--- config.mk ---
export PLATFORM = asap7
export DESIGN_NAME = reu_dma_sequencer
export DESIGN_NICKNAME = d
export VERILOG_FILES = /design/src/rtl/reu_pkg.sv /design/src/rtl/phi2_edge_sync.sv /design/src/rtl/reu_dma_sequencer.sv
export SDC_FILE = /design/constraint.sdc
export NUM_CORES = 1
export LEC_CHECK = 0
export ABC_AREA = 1
export ABC_CLOCK_PERIOD_IN_PS = 275
export BUFFER_PORTS_ARGS = -buffer_cell BUFx2_ASAP7_75t_R
export CELL_PAD_IN_SITES_DETAIL_PLACEMENT = 0
export CELL_PAD_IN_SITES_GLOBAL_PLACEMENT = 1
export CORE_ASPECT_RATIO = 2
export CORE_MARGIN = 1
export CORE_UTILIZATION = 46
export CORNER = BC
export CTS_BUF_LIST = BUFx8_ASAP7_75t_R
export CTS_CLUSTER_DIAMETER = 10
export DETAILED_ROUTE_END_ITERATION = 10
export PLACE_DENSITY = 0.92
export SYNTH_ARGS = -nofsm -noshare
export SYNTH_HDL_FRONTEND = slang
export SYNTH_SLANG_ARGS = --single-unit
--- constraint.sdc ---
# times in ps, capacitances in fF
create_clock -name CLK -period 275 [get_ports CLK]
set_input_delay 82.5 -clock CLK [delete_from_list [all_inputs] [get_ports CLK]]
set_output_delay 82.5 -clock CLK [all_outputs]
set_load 3 [all_outputs]
--- src/rtl/reu_pkg.sv ---
// Shared types and constants for the REU DMA sequencer and its PHI2/BA synchroniser.
// Latency: none (types, constants and a pure function only).
// Backpressure: none.
package reu_pkg;

  // Transfer modes as encoded on the Mode input.
  typedef enum logic [1:0] {
    STASH  = 2'd0,
    FETCH  = 2'd1,
    SWAP   = 2'd2,
    VERIFY = 2'd3
  } reuMode_t;

  // Sequencer states; XFER2 is only used by swap for its write phase.
  typedef enum logic [2:0] {
    IDLE  = 3'd0,
    REQ   = 3'd1,
    XFER  = 3'd2,
    XFER2 = 3'd3,
    END   = 3'd4
  } reuState_t;

  // Flops between an asynchronous C64 signal and its first use.
  localparam int SYNC_DEPTH = 2;

  // Mode 3 is only accepted when the verify option is built in.
  function automatic logic modeLegal(input logic [1:0] m);
`ifdef REU_VERIFY_EN
    modeLegal = (m == m);
`else
    modeLegal = (m != 2'd3);
`endif
  endfunction

endpackage

--- src/rtl/phi2_edge_sync.sv ---
// Synchronises one asynchronous C64 signal (PHI2 or BA) and produces one-CLK rise/fall pulses.
// Latency: level and edge pulses lag the real edge by 2-3 CLK.
// Backpressure: none; free-running.
module phi2_edge_sync
  import reu_pkg::*;
(
  input  logic clk,
  input  logic nRst,
  input  logic asyncIn,
  output logic level,
  output logic rise,
  output logic fall
);

  logic [SYNC_DEPTH-1:0] syncQ;
  logic                  prevQ;

  // Synchroniser chain plus one extra flop remembering the previous synchronised level.
  always_ff @(posedge clk) begin
    if (!nRst) begin
      syncQ <= '0;
      prevQ <= 1'b0;
    end else begin
      syncQ <= {syncQ[SYNC_DEPTH-2:0], asyncIn};
      prevQ <= syncQ[SYNC_DEPTH-1];
    end
  end

  assign level = syncQ[SYNC_DEPTH-1];
  assign rise  = level & ~prevQ;
  assign fall  = ~level & prevQ;

endmodule

--- src/rtl/reu_dma_sequencer.sv ---
// REU DMA engine: moves Len bytes between the C64 bus and expansion RAM, one byte per PHI2 cycle.
// Latency: Busy one CLK after Start; each byte completes at the synchronised PHI2 fall (2-3 CLK after the real edge).
// Backpressure: BA low at a PHI2 rise stalls the block with DMA held and counters frozen; Start while Busy is ignored.
// Build option: define REU_VERIFY_EN to enable Mode 3 (verify); otherwise Mode 3 Starts are ignored.
module reu_dma_sequencer
  import reu_pkg::*;
#(
  parameter int RA_W  = 19,
  parameter int LEN_W = 16,
  parameter int CA_W  = 16
) (
  input  logic             CLK,
  input  logic             nRST,
  input  logic             PHI2,
  input  logic             BA,
  input  logic             Start,
  input  logic [1:0]       Mode,
  input  logic [CA_W-1:0]  CBase,
  input  logic [RA_W-1:0]  RBase,
  input  logic [LEN_W-1:0] Len,
  input  logic             CFix,
  input  logic             RFix,
  input  logic             AutoLd,
  input  logic             IrqEn,
  input  logic             IrqAck,
  input  logic [7:0]       CDin,
  input  logic [7:0]       RDin,
  output logic             DMA,
  output logic             nWEDMA,
  output logic [CA_W-1:0]  CAddr,
  output logic [RA_W-1:0]  RAddr,
  output logic [7:0]       CDout,
  output logic [7:0]       RDout,
  output logic             RRd,
  output logic             RWr,
  output logic             Busy,
  output logic             Done,
  output logic             Fault,
  output logic             IRQ
);

  localparam logic [CA_W-1:0]  C_ONE = {{(CA_W-1){1'b0}}, 1'b1};
  localparam logic [RA_W-1:0]  R_ONE = {{(RA_W-1){1'b0}}, 1'b1};
  localparam logic [LEN_W-1:0] L_ONE = {{(LEN_W-1){1'b0}}, 1'b1};

  reuState_t        state, nextState;
  reuMode_t         modeQ;
  logic [CA_W-1:0]  cBaseQ;
  logic [RA_W-1:0]  rBaseQ;
  logic [LEN_W-1:0] lenBaseQ;
  logic [LEN_W-1:0] lenCnt;
  logic             cFixQ, rFixQ, autoLdQ, irqEnQ;
  logic             swapPend;   // swap read phase done, write phase due at next rise
  logic             advance;    // byte finished last CLK: step counters now

  logic phi2Level, phi2Rise, phi2Fall;
  logic baLevel, baRise, baFall;
  logic busOk, startOk, beginByte, lastByte, verifyMiss;

  phi2_edge_sync uPhi2Sync (
    .clk    (CLK),
    .nRst   (nRST),
    .asyncIn(PHI2),
    .level  (phi2Level),
    .rise   (phi2Rise),
    .fall   (phi2Fall)
  );

  phi2_edge_sync uBaSync (
    .clk    (CLK),
    .nRst   (nRST),
    .asyncIn(BA),
    .level  (baLevel),
    .rise   (baRise),
    .fall   (baFall)
  );

  // BA must be high and settled (no edge in this CLK) for a PHI2 rise to start a byte.
  assign busOk     = baLevel & ~(baRise | baFall);
  assign startOk   = Start & modeLegal(Mode);
  assign beginByte = (state == REQ) & phi2Rise & busOk;
  assign lastByte  = (lenCnt == L_ONE);
  assign Busy      = (state != IDLE);

`ifdef REU_VERIFY_EN
  assign verifyMiss = (modeQ == VERIFY) & (CDin != RDin);
`else
  assign verifyMiss = 1'b0;
`endif

  // State register.
  always_ff @(posedge CLK) begin
    if (!nRST) state <= IDLE;
    else       state <= nextState;
  end

  // Next state and bus command outputs; C64 writes are only driven while synchronised PHI2 is high.
  always_comb begin
    nextState = state;
    DMA       = 1'b0;
    nWEDMA    = 1'b1;
    case (state)
      IDLE: begin
        if (startOk) nextState = REQ;
      end
      REQ: begin
        DMA = 1'b1;
        if (beginByte) nextState = swapPend ? XFER2 : XFER;
      end
      XFER: begin
        DMA = 1'b1;
        if (modeQ == FETCH && phi2Level) nWEDMA = 1'b0;
        if (phi2Fall) begin
          if (modeQ == SWAP)             nextState = REQ;
          else if (verifyMiss || lastByte) nextState = END;
          else                           nextState = REQ;
        end
      end
      XFER2: begin
        DMA = 1'b1;
        if (phi2Level) nWEDMA = 1'b0;
        if (phi2Fall) nextState = lastByte ? END : REQ;
      end
      END: begin
        nextState = IDLE;
      end
      default: nextState = IDLE;
    endcase
  end

  // Datapath: field latch at Start, RAM strobes, data capture, counter stepping, status and IRQ.
  always_ff @(posedge CLK) begin
    if (!nRST) begin
      modeQ    <= STASH;
      cBaseQ   <= '0;
      rBaseQ   <= '0;
      lenBaseQ <= '0;
      cFixQ    <= 1'b0;
      rFixQ    <= 1'b0;
      autoLdQ  <= 1'b0;
      irqEnQ   <= 1'b0;
      lenCnt   <= '0;
      CAddr    <= '0;
      RAddr    <= '0;
      CDout    <= '0;
      RDout    <= '0;
      RRd      <= 1'b0;
      RWr      <= 1'b0;
      Done     <= 1'b0;
      Fault    <= 1'b0;
      IRQ      <= 1'b0;
      swapPend <= 1'b0;
      advance  <= 1'b0;
    end else begin
      RRd     <= 1'b0;
      RWr     <= 1'b0;
      advance <= 1'b0;

      // Counter stepping lags the byte by one CLK so RWr still sees the byte's own address.
      // An autoload at END takes priority over the final step.
      if (state == END && autoLdQ) begin
        CAddr  <= cBaseQ;
        RAddr  <= rBaseQ;
        lenCnt <= lenBaseQ;
      end else if (advance) begin
        if (!cFixQ) CAddr <= CAddr + C_ONE;
        if (!rFixQ) RAddr <= RAddr + R_ONE;
        lenCnt <= lenCnt - L_ONE;
      end

      if (state == IDLE && startOk) begin
        modeQ    <= reuMode_t'(Mode);
        cBaseQ   <= CBase;
        rBaseQ   <= RBase;
        lenBaseQ <= Len;
        cFixQ    <= CFix;
        rFixQ    <= RFix;
        autoLdQ  <= AutoLd;
        irqEnQ   <= IrqEn;
        CAddr    <= CBase;
        RAddr    <= RBase;
        lenCnt   <= Len;
        Done     <= 1'b0;
        Fault    <= 1'b0;
        swapPend <= 1'b0;
      end

      // At the rise: swap write phase writes REU now, every reading mode strobes RAM.
      if (beginByte) begin
        if (swapPend)            RWr <= 1'b1;
        else if (modeQ != STASH) RRd <= 1'b1;
      end

      // Fetch drives C64 with the byte the RAM returned during the read strobe.
      if (state == XFER && RRd && modeQ == FETCH) CDout <= RDin;

      if (state == XFER && phi2Fall) begin
        case (modeQ)
          STASH: begin
            RDout   <= CDin;
            RWr     <= 1'b1;
            advance <= 1'b1;
          end
          FETCH: begin
            advance <= 1'b1;
          end
          SWAP: begin
            RDout    <= CDin;
            CDout    <= RDin;
            swapPend <= 1'b1;
          end
          default: begin
            // A mismatched byte still counts as transferred so counters point past it.
            if (verifyMiss) Fault <= 1'b1;
            advance <= 1'b1;
          end
        endcase
      end

      if (state == XFER2 && phi2Fall) begin
        swapPend <= 1'b0;
        advance  <= 1'b1;
      end

      if (state == END) Done <= 1'b1;

      // A new end-of-block event wins over an acknowledge in the same CLK.
      if (state == END && irqEnQ) IRQ <= 1'b1;
      else if (IrqAck)            IRQ <= 1'b0;
    end
  end

endmodule

==> impl_metrics.csv, run 1 <==
group,metric,value,unit
layout,fin_util,0.5363,
worst_setup_path,cp.required,193,ps
outcome,status,"finished, final reports clean",
layout,n_antenna_cell,0,
sta,setup_viol,0,
placed_design,io_buffers,136,
sta,relSlewSlack,0.6879,
layout,stdcell_count,1295,
clock_tree,root_buffer,"BUFx8",
pwr,power_density,16000,nW/um^2
clock_tree,clkSinkCount,139,
worst_setup_path,reg2regPathDepth,9,
global_route,track_usage,0.09734,
layout,drive_gt1_frac,0.3198,
worst_setup_path,timing.rr.start,"state[2]$_SDFFE_PN0P_",
clock_tree,clk_path_buf_depth,2,
clock_tree,cts_htree_levels,4,
sta,worst_pin_slew,99.86,ps
global_route,grt_pass1_vias,8444,
drt,wl,2557,um
pwr,power_frac_seq,0.419,
pwr,p_leak,83.40,nW
sta,hold_ws,33.78,ps
placed_design,gp_congestion,0.5496,
floorplan,ios,138,
logic_synthesis,netlist_instances,990,
worst_setup_path,criticalPathCategory,"reg2out",
pwr,combPwrFrac,0.289,
logic_synthesis,ys_seq_area_frac,0.3409,
worst_setup_path,worst_setup_path_start_kind,"flip-flop",
layout,final_cell_mix,"137 x DFFHQNx1, 136 x BUFx2, 132 x INVx1, 123 x NOR2x1, 89 x AO21x1",
logic_synthesis,synth_area,118.9,um^2
placed_design,hpwl,1934,um
global_route,gr-total-overflow,0,
floorplan,coreArea,254.1,um^2
logic_synthesis,yosysWarnings,1,
pwr,p_total,2.180,mW
drt,wl_per_cell,1.975,um
clock_tree,cts_buffers,17,
global_route,grt_max_degree,45,
layout,area_growth,14.63,%
sta,fin_crit,262.2,ps
floorplan,die_y,24.73,um
worst_setup_path,rrSetupSlack,33,ps
global_route,grt_pass1_wl,4078,um
clock_tree,worstSkewPairLatency,49,ps
clock_tree,cts_tree,"done",
pwr,net-switching-power,0.7095,mW
layout,final_common_cell,"DFFHQNx1",
sta,worst_clock_skew,3.617,ps
logic_synthesis,netlist-cell-type-count,32,
sta,fin_crit_sh,0.9534,
worst_setup_path,endpoint_kind,"primary output",
worst_setup_path,reg2reg_to,"CDout[6]$_SDFF_PN0_",
worst_setup_path,crit_path_max_fanout,5,
pwr,power_switching_share,0.3254,
logic_synthesis,synth-seq-cells,139,
pwr,p_int,1.471,mW
floorplan,die_w,13.37,um
sta,rsz0062_at_grt,"false",
min_path,holdPathEnd,"uPhi2Sync.syncQ[1]$_SDFF_PN0_",
drt,vias,8479,
placed_design,dp_cells,1260,
flow_run,drv_cap,0,
min_path,whs_path_depth,1,
min_path,min_from,"uPhi2Sync.syncQ[0]$_SDFF_PN0_",
logic_synthesis,syn_area_per_cell,0.1201,um^2
floorplan,die_area,330.6,um^2
drt,drc_errors,0,
logic_synthesis,syn_nets,1069,
floorplan,rows,83,
sta,tns,0,ps
sta,slew_violations,0,
sta,fmax,3814,MHz
drt,ant_nets,0,
clock_tree,clk_pin_slew,12,ps
worst_setup_path,cp.arrival,180,ps
sta,hold_viol,0,
pwr,irDropWorstVdd,0.004799,V
drt,dr.pass1.iters,2,
min_path,hp-class,"reg2reg",
drt,avgViaCountPerCell,6.547,
pwr,p_clk_frac,0.292,
floorplan,start_util,0.4678,
layout,finalNetCount,1195,
drt,drt_iter0_drc,117,
## critical path, cell delays in order, from the launching register on
cell and delay, ps:
DFFHQNx1 48, INVx1 21, OA21x2 21, OR4x1 22
BUFx2 18
## worst max-delay path by stage
stage / from / endpoint
floorplan: Mode[0] / cBaseQ[13]$_SDFFE_PN0P_
global placement: Mode[0] / swapPend$_SDFF_PP0_
detailed placement: Mode[0] / CAddr[5]$_SDFFE_PN0P_
CTS: state[1]$_SDFFE_PN0P_ / Busy
global route: modeQ[1]$_SDFFE_PN0P_ / nWEDMA
finish: modeQ[1]$_SDFFE_PN0P_ / nWEDMA
## cell type report
| cell class | instances | area [um^2] |
|---|---|---|
| Clock buffer | 20 | 3.499 |
| Clock inverter | 12 | 0.6998 |
| Fill cell | 1433 | 117.9 |
| Inverter | 132 | 5.890 |
| Multi-Input combinational cell | 660 | 67.59 |
| Sequential cell | 139 | 40.56 |
| Tap cell | 166 | 4.841 |
| Tie cell | 1 | 0.04374 |
| Timing Repair Buffer | 165 | 13.15 |
## sequential cells by signal, summed over array words and instances, names as in the netlist, 2 cells and up
| register | cells |
|---|---|
| state | 3 |
| lenCnt | 16 |
| CDout | 8 |
| CAddr | 16 |
| RAddr | 19 |
| cBaseQ | 16 |
| modeQ | 2 |
| rBaseQ | 19 |
| uBaSync.syncQ | 2 |
| lenBaseQ | 16 |
| RDout | 8 |
| uPhi2Sync.syncQ | 2 |
## what timing repair did
action                                  CTS  global route
gates cloned                              0             0
setup buffers                             0             3
hold buffers                              0             0
endpoints found under the setup margin    1             1
gates resized for setup                   1             1
pin swaps                                 0             1
## through the flow
| stage | worst slack, ps | cell area, um^2 |
|---|---|---|
| global route | 4.532 | 136.3 |
| global placement | 11.50 | 131.8 |
| floorplan | 30.89 | 118.9 |
| CTS | 0.3695 | 136.0 |
| finish | 12.81 | 136.3 |
| detailed placement | 7.999 | 131.8 |
## cell usage after synthesis (all sizes together)
cell / n / share of area
XNOR2: 4 / 0.0054
NOR3: 4 / 0.0054
NOR2: 125 / 0.093
XOR2: 17 / 0.023
OR4: 5 / 0.0043
AO21: 89 / 0.065
BUF: 58 / 0.041
INV: 132 / 0.050
AND4: 5 / 0.0043
AND3: 31 / 0.023
AND2: 63 / 0.047
OA211: 2 / 0.0020
OAI22: 11 / 0.013
OA21: 69 / 0.059
TIELO: 1 / 0.00037
NAND2: 60 / 0.046
AOI21: 81 / 0.079
OR2: 1 / 0.00074
DFFHQN: 139 / 0.34
AO22: 12 / 0.013
OAI21: 70 / 0.069
NAND3: 10 / 0.013
AOI221: 1 / 0.0017
## layer usage
layer	share of wire	wire length, um	global-route usage	vias to the layer above
M3	0.54	1393	0.2201	378
M1	-	-	-	3468
M6	0	0	0	0
M7	0	0	0	-
M2	0.34	869	0.1840	4560
M5	0.031	79	0.03468	0
M4	0.084	214	0.03123	73
## logic make-up after synthesis
kind of cell	after synthesis	share of synthesized area
AOI/OAI and AO/OA	335	0.3033
and+or+nand+nor	304	0.2369
buffers and inverters	190	0.09014
DFF	139	0.3409
xor gates and xnor gates	21	0.02833
other	1	0.0003679
## power by group through the flow
stage | Clock, mW | Sequential (mW) | Combinational [mW]
finish | 0.636 | 0.914 | 0.630
global route | 0.665 | 0.917 | 0.660
CTS | 0.642 | 0.914 | 0.629
detailed placement | 0 | 0.936 | 0.627
global placement | 0 | 0.936 | 0.622
floorplan | 0 | 0.926 | 0.535
Power figures use the tool's default switching activity.
==> run 2, diff against run 1 <==
--- a/config.mk
+++ b/config.mk
@@ -11,7 +11,7 @@
 export CELL_PAD_IN_SITES_DETAIL_PLACEMENT = 0
 export CELL_PAD_IN_SITES_GLOBAL_PLACEMENT = 1
 export CORE_ASPECT_RATIO = 2
-export CORE_MARGIN = 1
+export CORE_MARGIN = 1.2
 export CORE_UTILIZATION = 46
 export CORNER = BC
 export CTS_BUF_LIST = BUFx8_ASAP7_75t_R
==> impl_metrics.csv, run 2 (synthesized netlist as in run 1, its figures left out) <==
group,metric,value,unit
outcome,status,"finished, final reports clean",
clock_tree,clkSinkCount,139,
sta,fin_crit,262.7,ps
sta,slew_violations,0,
clock_tree,root_buffer,"BUFx8",
drt,dr.pass1.iters,3,
placed_design,preCtsSetupSlack,8.640,ps
placed_design,hpwl,1971,um
worst_setup_path,critPathSlowestCell,"DFFHQNx1",
sta,fmax,3806,MHz
layout,stdcell_count,1295,
placed_design,io_buffers,136,
clock_tree,worstSkewPairLatency,49,ps
flow_run,drv_cap,0,
sta,rsz0062_at_grt,"false",
worst_setup_path,cp.arrival,180,ps
worst_setup_path,cp.required,193,ps
floorplan,die_y,25.13,um
worst_setup_path,path_cells,"INVx1, OA21x2, OR4x1, BUFx2",
layout,stdcell_area,136.5,um^2
floorplan,coreArea,252.9,um^2
sta,worst_clock_skew,4.358,ps
pwr,power_switching_share,0.3215,
clock_tree,clk_path_buf_depth,2,
clock_tree,post_cts_resized,0,
pwr,irDropWorstVdd,0.007237,V
clock_tree,cts_htree_levels,4,
sta,hold_viol,0,
drt,wl,2566,um
min_path,hp-class,"reg2reg",
clock_tree,cts_buffers,17,
global_route,grt_max_degree,45,
sta,worst_pin_slew,96.87,ps
worst_setup_path,worst_setup_path_start_kind,"flip-flop",
sta,fin_ws,12.25,ps
worst_setup_path,worst_path_dominant_cell_family,"flip-flops",
floorplan,ios,138,
clock_tree,cts_tree,"done",
layout,register_area,40.53,um^2
pwr,power_frac_seq,0.418,
drt,avgViaCountPerCell,6.498,
pwr,p_clk_frac,0.295,
clock_tree,post_cts.repair.setup_buffers,2,
worst_setup_path,cp_num_buf_inv,2,
worst_setup_path,slowest_delay,49,ps
layout,final_common_cell,"DFFHQNx1",
clock_tree,clk_pin_slew,12,ps
drt,wl_m4,234,um
pwr,net-switching-power,0.7034,mW
sta,hold_ws,33.44,ps
worst_setup_path,criticalPathCategory,"reg2out",
layout,n_antenna_cell,0,
drt,ant_nets,0,
floorplan,rows,83,
worst_setup_path,crit_path_max_fanout,5,
sta,tns,0,ps
worst_setup_path,endpoint_kind,"primary output",
pwr,p_int,1.484,mW
global_route,track_usage,0.09224,
layout,fin_util,0.5398,
layout,final_cell_mix,"139 x DFFHQNx1, 136 x BUFx2, 129 x INVx1, 123 x NOR2x1, 89 x AO21x1",
layout,drive_gt1_frac,0.3206,
drt,wl_m3,1398,um
global_route,grt_pass1_wl,4102,um
layout,multi_input_area,67.59,um^2
placed_design,dpl_cell_area,132.1,um^2
pwr,combPwrFrac,0.287,
floorplan,start_util,0.4701,
placed_design,dp_cells,1262,
sta,fin_crit_sh,0.9555,
drt,drt_iter0_drc,109,
layout,area_growth,14.84,%
sta,setup_viol,0,
clock_tree,hold_buffers,0,
floorplan,die_area,346.0,um^2
drt,wl_per_cell,1.981,um
drt,drc_errors,0,
layout,n_fill_cell,1412,
layout,finalNetCount,1196,
drt,vias,8415,
pwr,p_total,2.188,mW
global_route,gr-total-overflow,0,
pwr,p_leak,83.63,nW
placed_design,gp_congestion,0.5739,
drt,drt-m2-wl,858,um
layout,largestRegisters,"RAddr (19), rBaseQ (19)",
global_route,grt_pass1_vias,8369,
pwr,power_density,16030,nW/um^2
sta,relSlewSlack,0.6973,
floorplan,die_w,13.77,um
run 2: cell types whose count changed in the layout (fill, tap and decap cells not counted), moves of 2 or more:
cell      delta
BUFx6f       +2
DFFHQNx2     -2
INVx2        +2
DFFHQNx1     +2
INVx1        -3
run 2: worst paths after layout:
path	start	end	slack, ps	cells past startpoint
worst max-delay path	modeQ[1]$_SDFFE_PN0P_	nWEDMA	12	4
worst min-delay path	uPhi2Sync.syncQ[0]$_SDFF_PN0_	uPhi2Sync.syncQ[1]$_SDFF_PN0_	33	1
worst max register to register	state[1]$_SDFFE_PN0P_	CDout[6]$_SDFF_PN0_	31	8
worst min register to register	uPhi2Sync.syncQ[0]$_SDFF_PN0_	uPhi2Sync.syncQ[1]$_SDFF_PN0_	33	1
run 2: worst reg2reg max path: stages (launching register included):
cell      delay (ps)
DFFHQNx1          56
NOR2x1            28
NAND2x1           21
NOR2x1            15
AND2x4            23
INVx4             14
OAI21x1           35
AND2x2            37
NOR2x2             7
run 2: per-layer routing:
layer	track usage	vias to the layer above	part of all wire
M4	0.03715	70	0.091
M3	0.2105	368	0.54
M6	0	0	0
M2	0.1687	4508	0.33
M5	0.02853	0	0.029
M1	-	3469	-
M7	0	-	0
run 2: final cells by class:
| cell class | count | share of cell area |
|---|---|---|
| timing repair buffer | 166 | 0.09782 |
| clock inverter | 10 | 0.004378 |
| tie | 1 | 0.0003204 |
| inverter | 132 | 0.04314 |
| sequential | 139 | 0.2969 |
| tap | 166 | 0.03545 |
| clock buffer | 21 | 0.02691 |
| multi-input combinational | 660 | 0.4951 |
run 2: power by group through the flow:
stage | logic [mW] | registers (mW) | clock network (mW)
floorplan | 0.535 | 0.926 | 0
global placement | 0.624 | 0.936 | 0
detailed placement | 0.629 | 0.937 | 0
CTS | 0.633 | 0.914 | 0.654
global route | 0.659 | 0.917 | 0.677
finish | 0.629 | 0.914 | 0.645
==> run 3, diff against run 2 <==
--- a/config.mk
+++ b/config.mk
@@ -6,18 +6,18 @@
 export NUM_CORES = 1
 export LEC_CHECK = 0
 export ABC_AREA = 1
-export ABC_CLOCK_PERIOD_IN_PS = 275
+export ABC_CLOCK_PERIOD_IN_PS = 220
 export BUFFER_PORTS_ARGS = -buffer_cell BUFx2_ASAP7_75t_R
 export CELL_PAD_IN_SITES_DETAIL_PLACEMENT = 0
 export CELL_PAD_IN_SITES_GLOBAL_PLACEMENT = 1
 export CORE_ASPECT_RATIO = 2
 export CORE_MARGIN = 1.2
-export CORE_UTILIZATION = 46
+export CORE_UTILIZATION = 42
 export CORNER = BC
 export CTS_BUF_LIST = BUFx8_ASAP7_75t_R
 export CTS_CLUSTER_DIAMETER = 10
 export DETAILED_ROUTE_END_ITERATION = 10
-export PLACE_DENSITY = 0.92
+export PLACE_DENSITY = 0.89
 export SYNTH_ARGS = -nofsm -noshare
 export SYNTH_HDL_FRONTEND = slang
 export SYNTH_SLANG_ARGS = --single-unit
==> constraint.sdc (replaced) <==
# times in ps, capacitances in fF
create_clock -name CLK -period 220 [get_ports CLK]
set_input_delay 66 -clock CLK [delete_from_list [all_inputs] [get_ports CLK]]
set_output_delay 66 -clock CLK [all_outputs]
set_load 5 [all_outputs]
==> impl_metrics.csv, run 3 (synthesized netlist as in run 1, its figures left out) <==
group,metric,value,unit
pwr,irDropWorstVdd,0.006429,V
clock_tree,cts_tree,"done",
floorplan,rows,87,
floorplan,ios,138,
layout,stdcell_area,143.2,um^2
min_path,hp-class,"in2reg",
layout,fin_util,0.5154,
drt,ant_nets,0,
worst_setup_path,worst_setup_path_start_kind,"flip-flop",
placed_design,dp_cells,1326,
drt,wl_per_cell,1.965,um
worst_setup_path,endpoint_kind,"primary output",
drt,drt_iter0_drc,127,
outcome,status,"finished, violations left",
clock_tree,clk_path_buf_depth,2,
drt,drc_errors,0,
placed_design,gp_congestion,0.5735,
placed_design,dpl_cell_area,137.8,um^2
worst_setup_path,criticalPathCategory,"reg2out",
sta,relSlewSlack,0.7836,
sta,fin_ws,-7.017,ps
global_route,grt_use_m2,0.1577,
clock_tree,clk_pin_slew,12,ps
sta,worst_pin_slew,69.25,ps
pwr,p_leak,91.30,nW
floorplan,coreArea,277.8,um^2
worst_setup_path,crit_path_max_fanout,4,
floorplan,die_area,374.4,um^2
floorplan,die_y,26.19,um
pwr,net-switching-power,0.9203,mW
global_route,m3_usage,0.2086,
placed_design,io_buffers,136,
sta,setup_viol,1,
sta,fmax,4405,MHz
clock_tree,clkSinkCount,139,
layout,n_antenna_cell,0,
drt,wl,2684,um
layout,final_common_cell,"DFFHQNx1",
worst_setup_path,cp.required,154,ps
pwr,combPwrFrac,0.316,
layout,finalNetCount,1259,
sta,slew_violations,0,
layout,largestRegisters,"RAddr (19), rBaseQ (19)",
layout,final_cell_mix,"138 x DFFHQNx1, 133 x BUFx2, 124 x INVx1, 123 x NOR2x1, 89 x AO21x1",
sta,hold_viol,0,
drt,dr.pass1.iters,4,
drt,avgViaCountPerCell,6.325,
placed_design,hpwl,2100,um
floorplan,start_util,0.4280,
layout,drive_gt1_frac,0.3624,
flow_run,drv_cap,0,
global_route,grt_max_degree,45,
pwr,power_frac_seq,0.400,
layout,multi_input_area,67.61,um^2
layout,n_fill_cell,1489,
sta,hold_ws,27.91,ps
sta,fin_crit_sh,1.032,
clock_tree,root_buffer,"BUFx8",
sta,worst_clock_skew,5.582,ps
pwr,p_int,1.914,mW
outcome,failed_checks,"setup timing",
sta,fin_crit,227.0,ps
pwr,power_switching_share,0.3247,
drt,vias,8640,
global_route,track_usage,0.08846,
clock_tree,hold_buffers,0,
worst_setup_path,cp.arrival,161,ps
pwr,p_clk_frac,0.284,
global_route,grt.busiest_layer,"M3",
floorplan,die_w,14.30,um
global_route,grt_pass1_vias,8787,
global_route,gr-total-overflow,0,
clock_tree,cts_buffers,17,
global_route,m4_usage,0.03630,
pwr,power_density,19790,nW/um^2
sta,rsz0062_at_grt,"true",
layout,stdcell_count,1366,
layout,register_area,40.55,um^2
layout,area_growth,20.43,%
clock_tree,cts_htree_levels,4,
clock_tree,worstSkewPairLatency,50,ps
global_route,grt_pass1_wl,4215,um
placed_design,preCtsSetupSlack,-14.44,ps
run 3: timing repair:
action	in CTS	in global routing
resized for setup	6	11
cloned	0	2
setup buffers	7	0
endpoints found under the setup margin	2	15
pin swaps	1	3
run 3: power by group through the flow:
stage          Sequential, mW  Clock [mW]  Combinational, mW
2_1_floorplan            1.16           0              0.695
3_3_place_gp             1.16           0              0.867
3_5_place_dp             1.16           0              0.874
4_1_cts                  1.13       0.817              0.890
5_1_grt                  1.14       0.846              0.933
6_report                 1.13       0.806              0.895
run 3: worst paths after layout:
kind | from | to | slack, ps | depth (start not counted)
hold reg to reg | uBaSync.syncQ[0]$_SDFF_PN0_ | uBaSync.syncQ[1]$_SDFF_PN0_ | 34 | 1
setup reg to reg | state[2]$_SDFFE_PN0P_ | CAddr[6]$_SDFFE_PN0P_ | 5 | 9
setup / recovery | state[1]$_SDFFE_PN0P_ | nWEDMA | -7 | 3
hold / removal | PHI2 | uPhi2Sync.syncQ[0]$_SDFF_PN0_ | 28 | 2
run 3: worst max-delay path, cell delays in order (launching register included):
cell	delay, ps
DFFHQNx1	46
BUFx3	22
OR4x1	27
BUFx3	18
run 3: cell type report:
class / count / share of cell area
clock buffer: 21 / 0.02566
clock inverter: 10 / 0.004175
inverter: 132 / 0.04185
multi-input combinational: 660 / 0.4722
sequential: 139 / 0.2832
tap: 174 / 0.03544
tie: 1 / 0.0003055
timing repair buffer: 229 / 0.1372
run 3: routing by layer:
layer  wire [um]  vias to the layer above
M1             -                     3595
M2           879                     4621
M3          1496                      363
M4           241                       61
M5            67                        0
M6             0                        0
M7             0                        -
run 3: stage by stage:
step                      setup TNS (ps)  power, mW
after global placement            -359.8      2.029
final                             -7.017      2.834
after global routing              -23.15      2.917
after CTS                         -12.44      2.841
after detailed placement          -442.0      2.036
after floorplan                        0      1.852
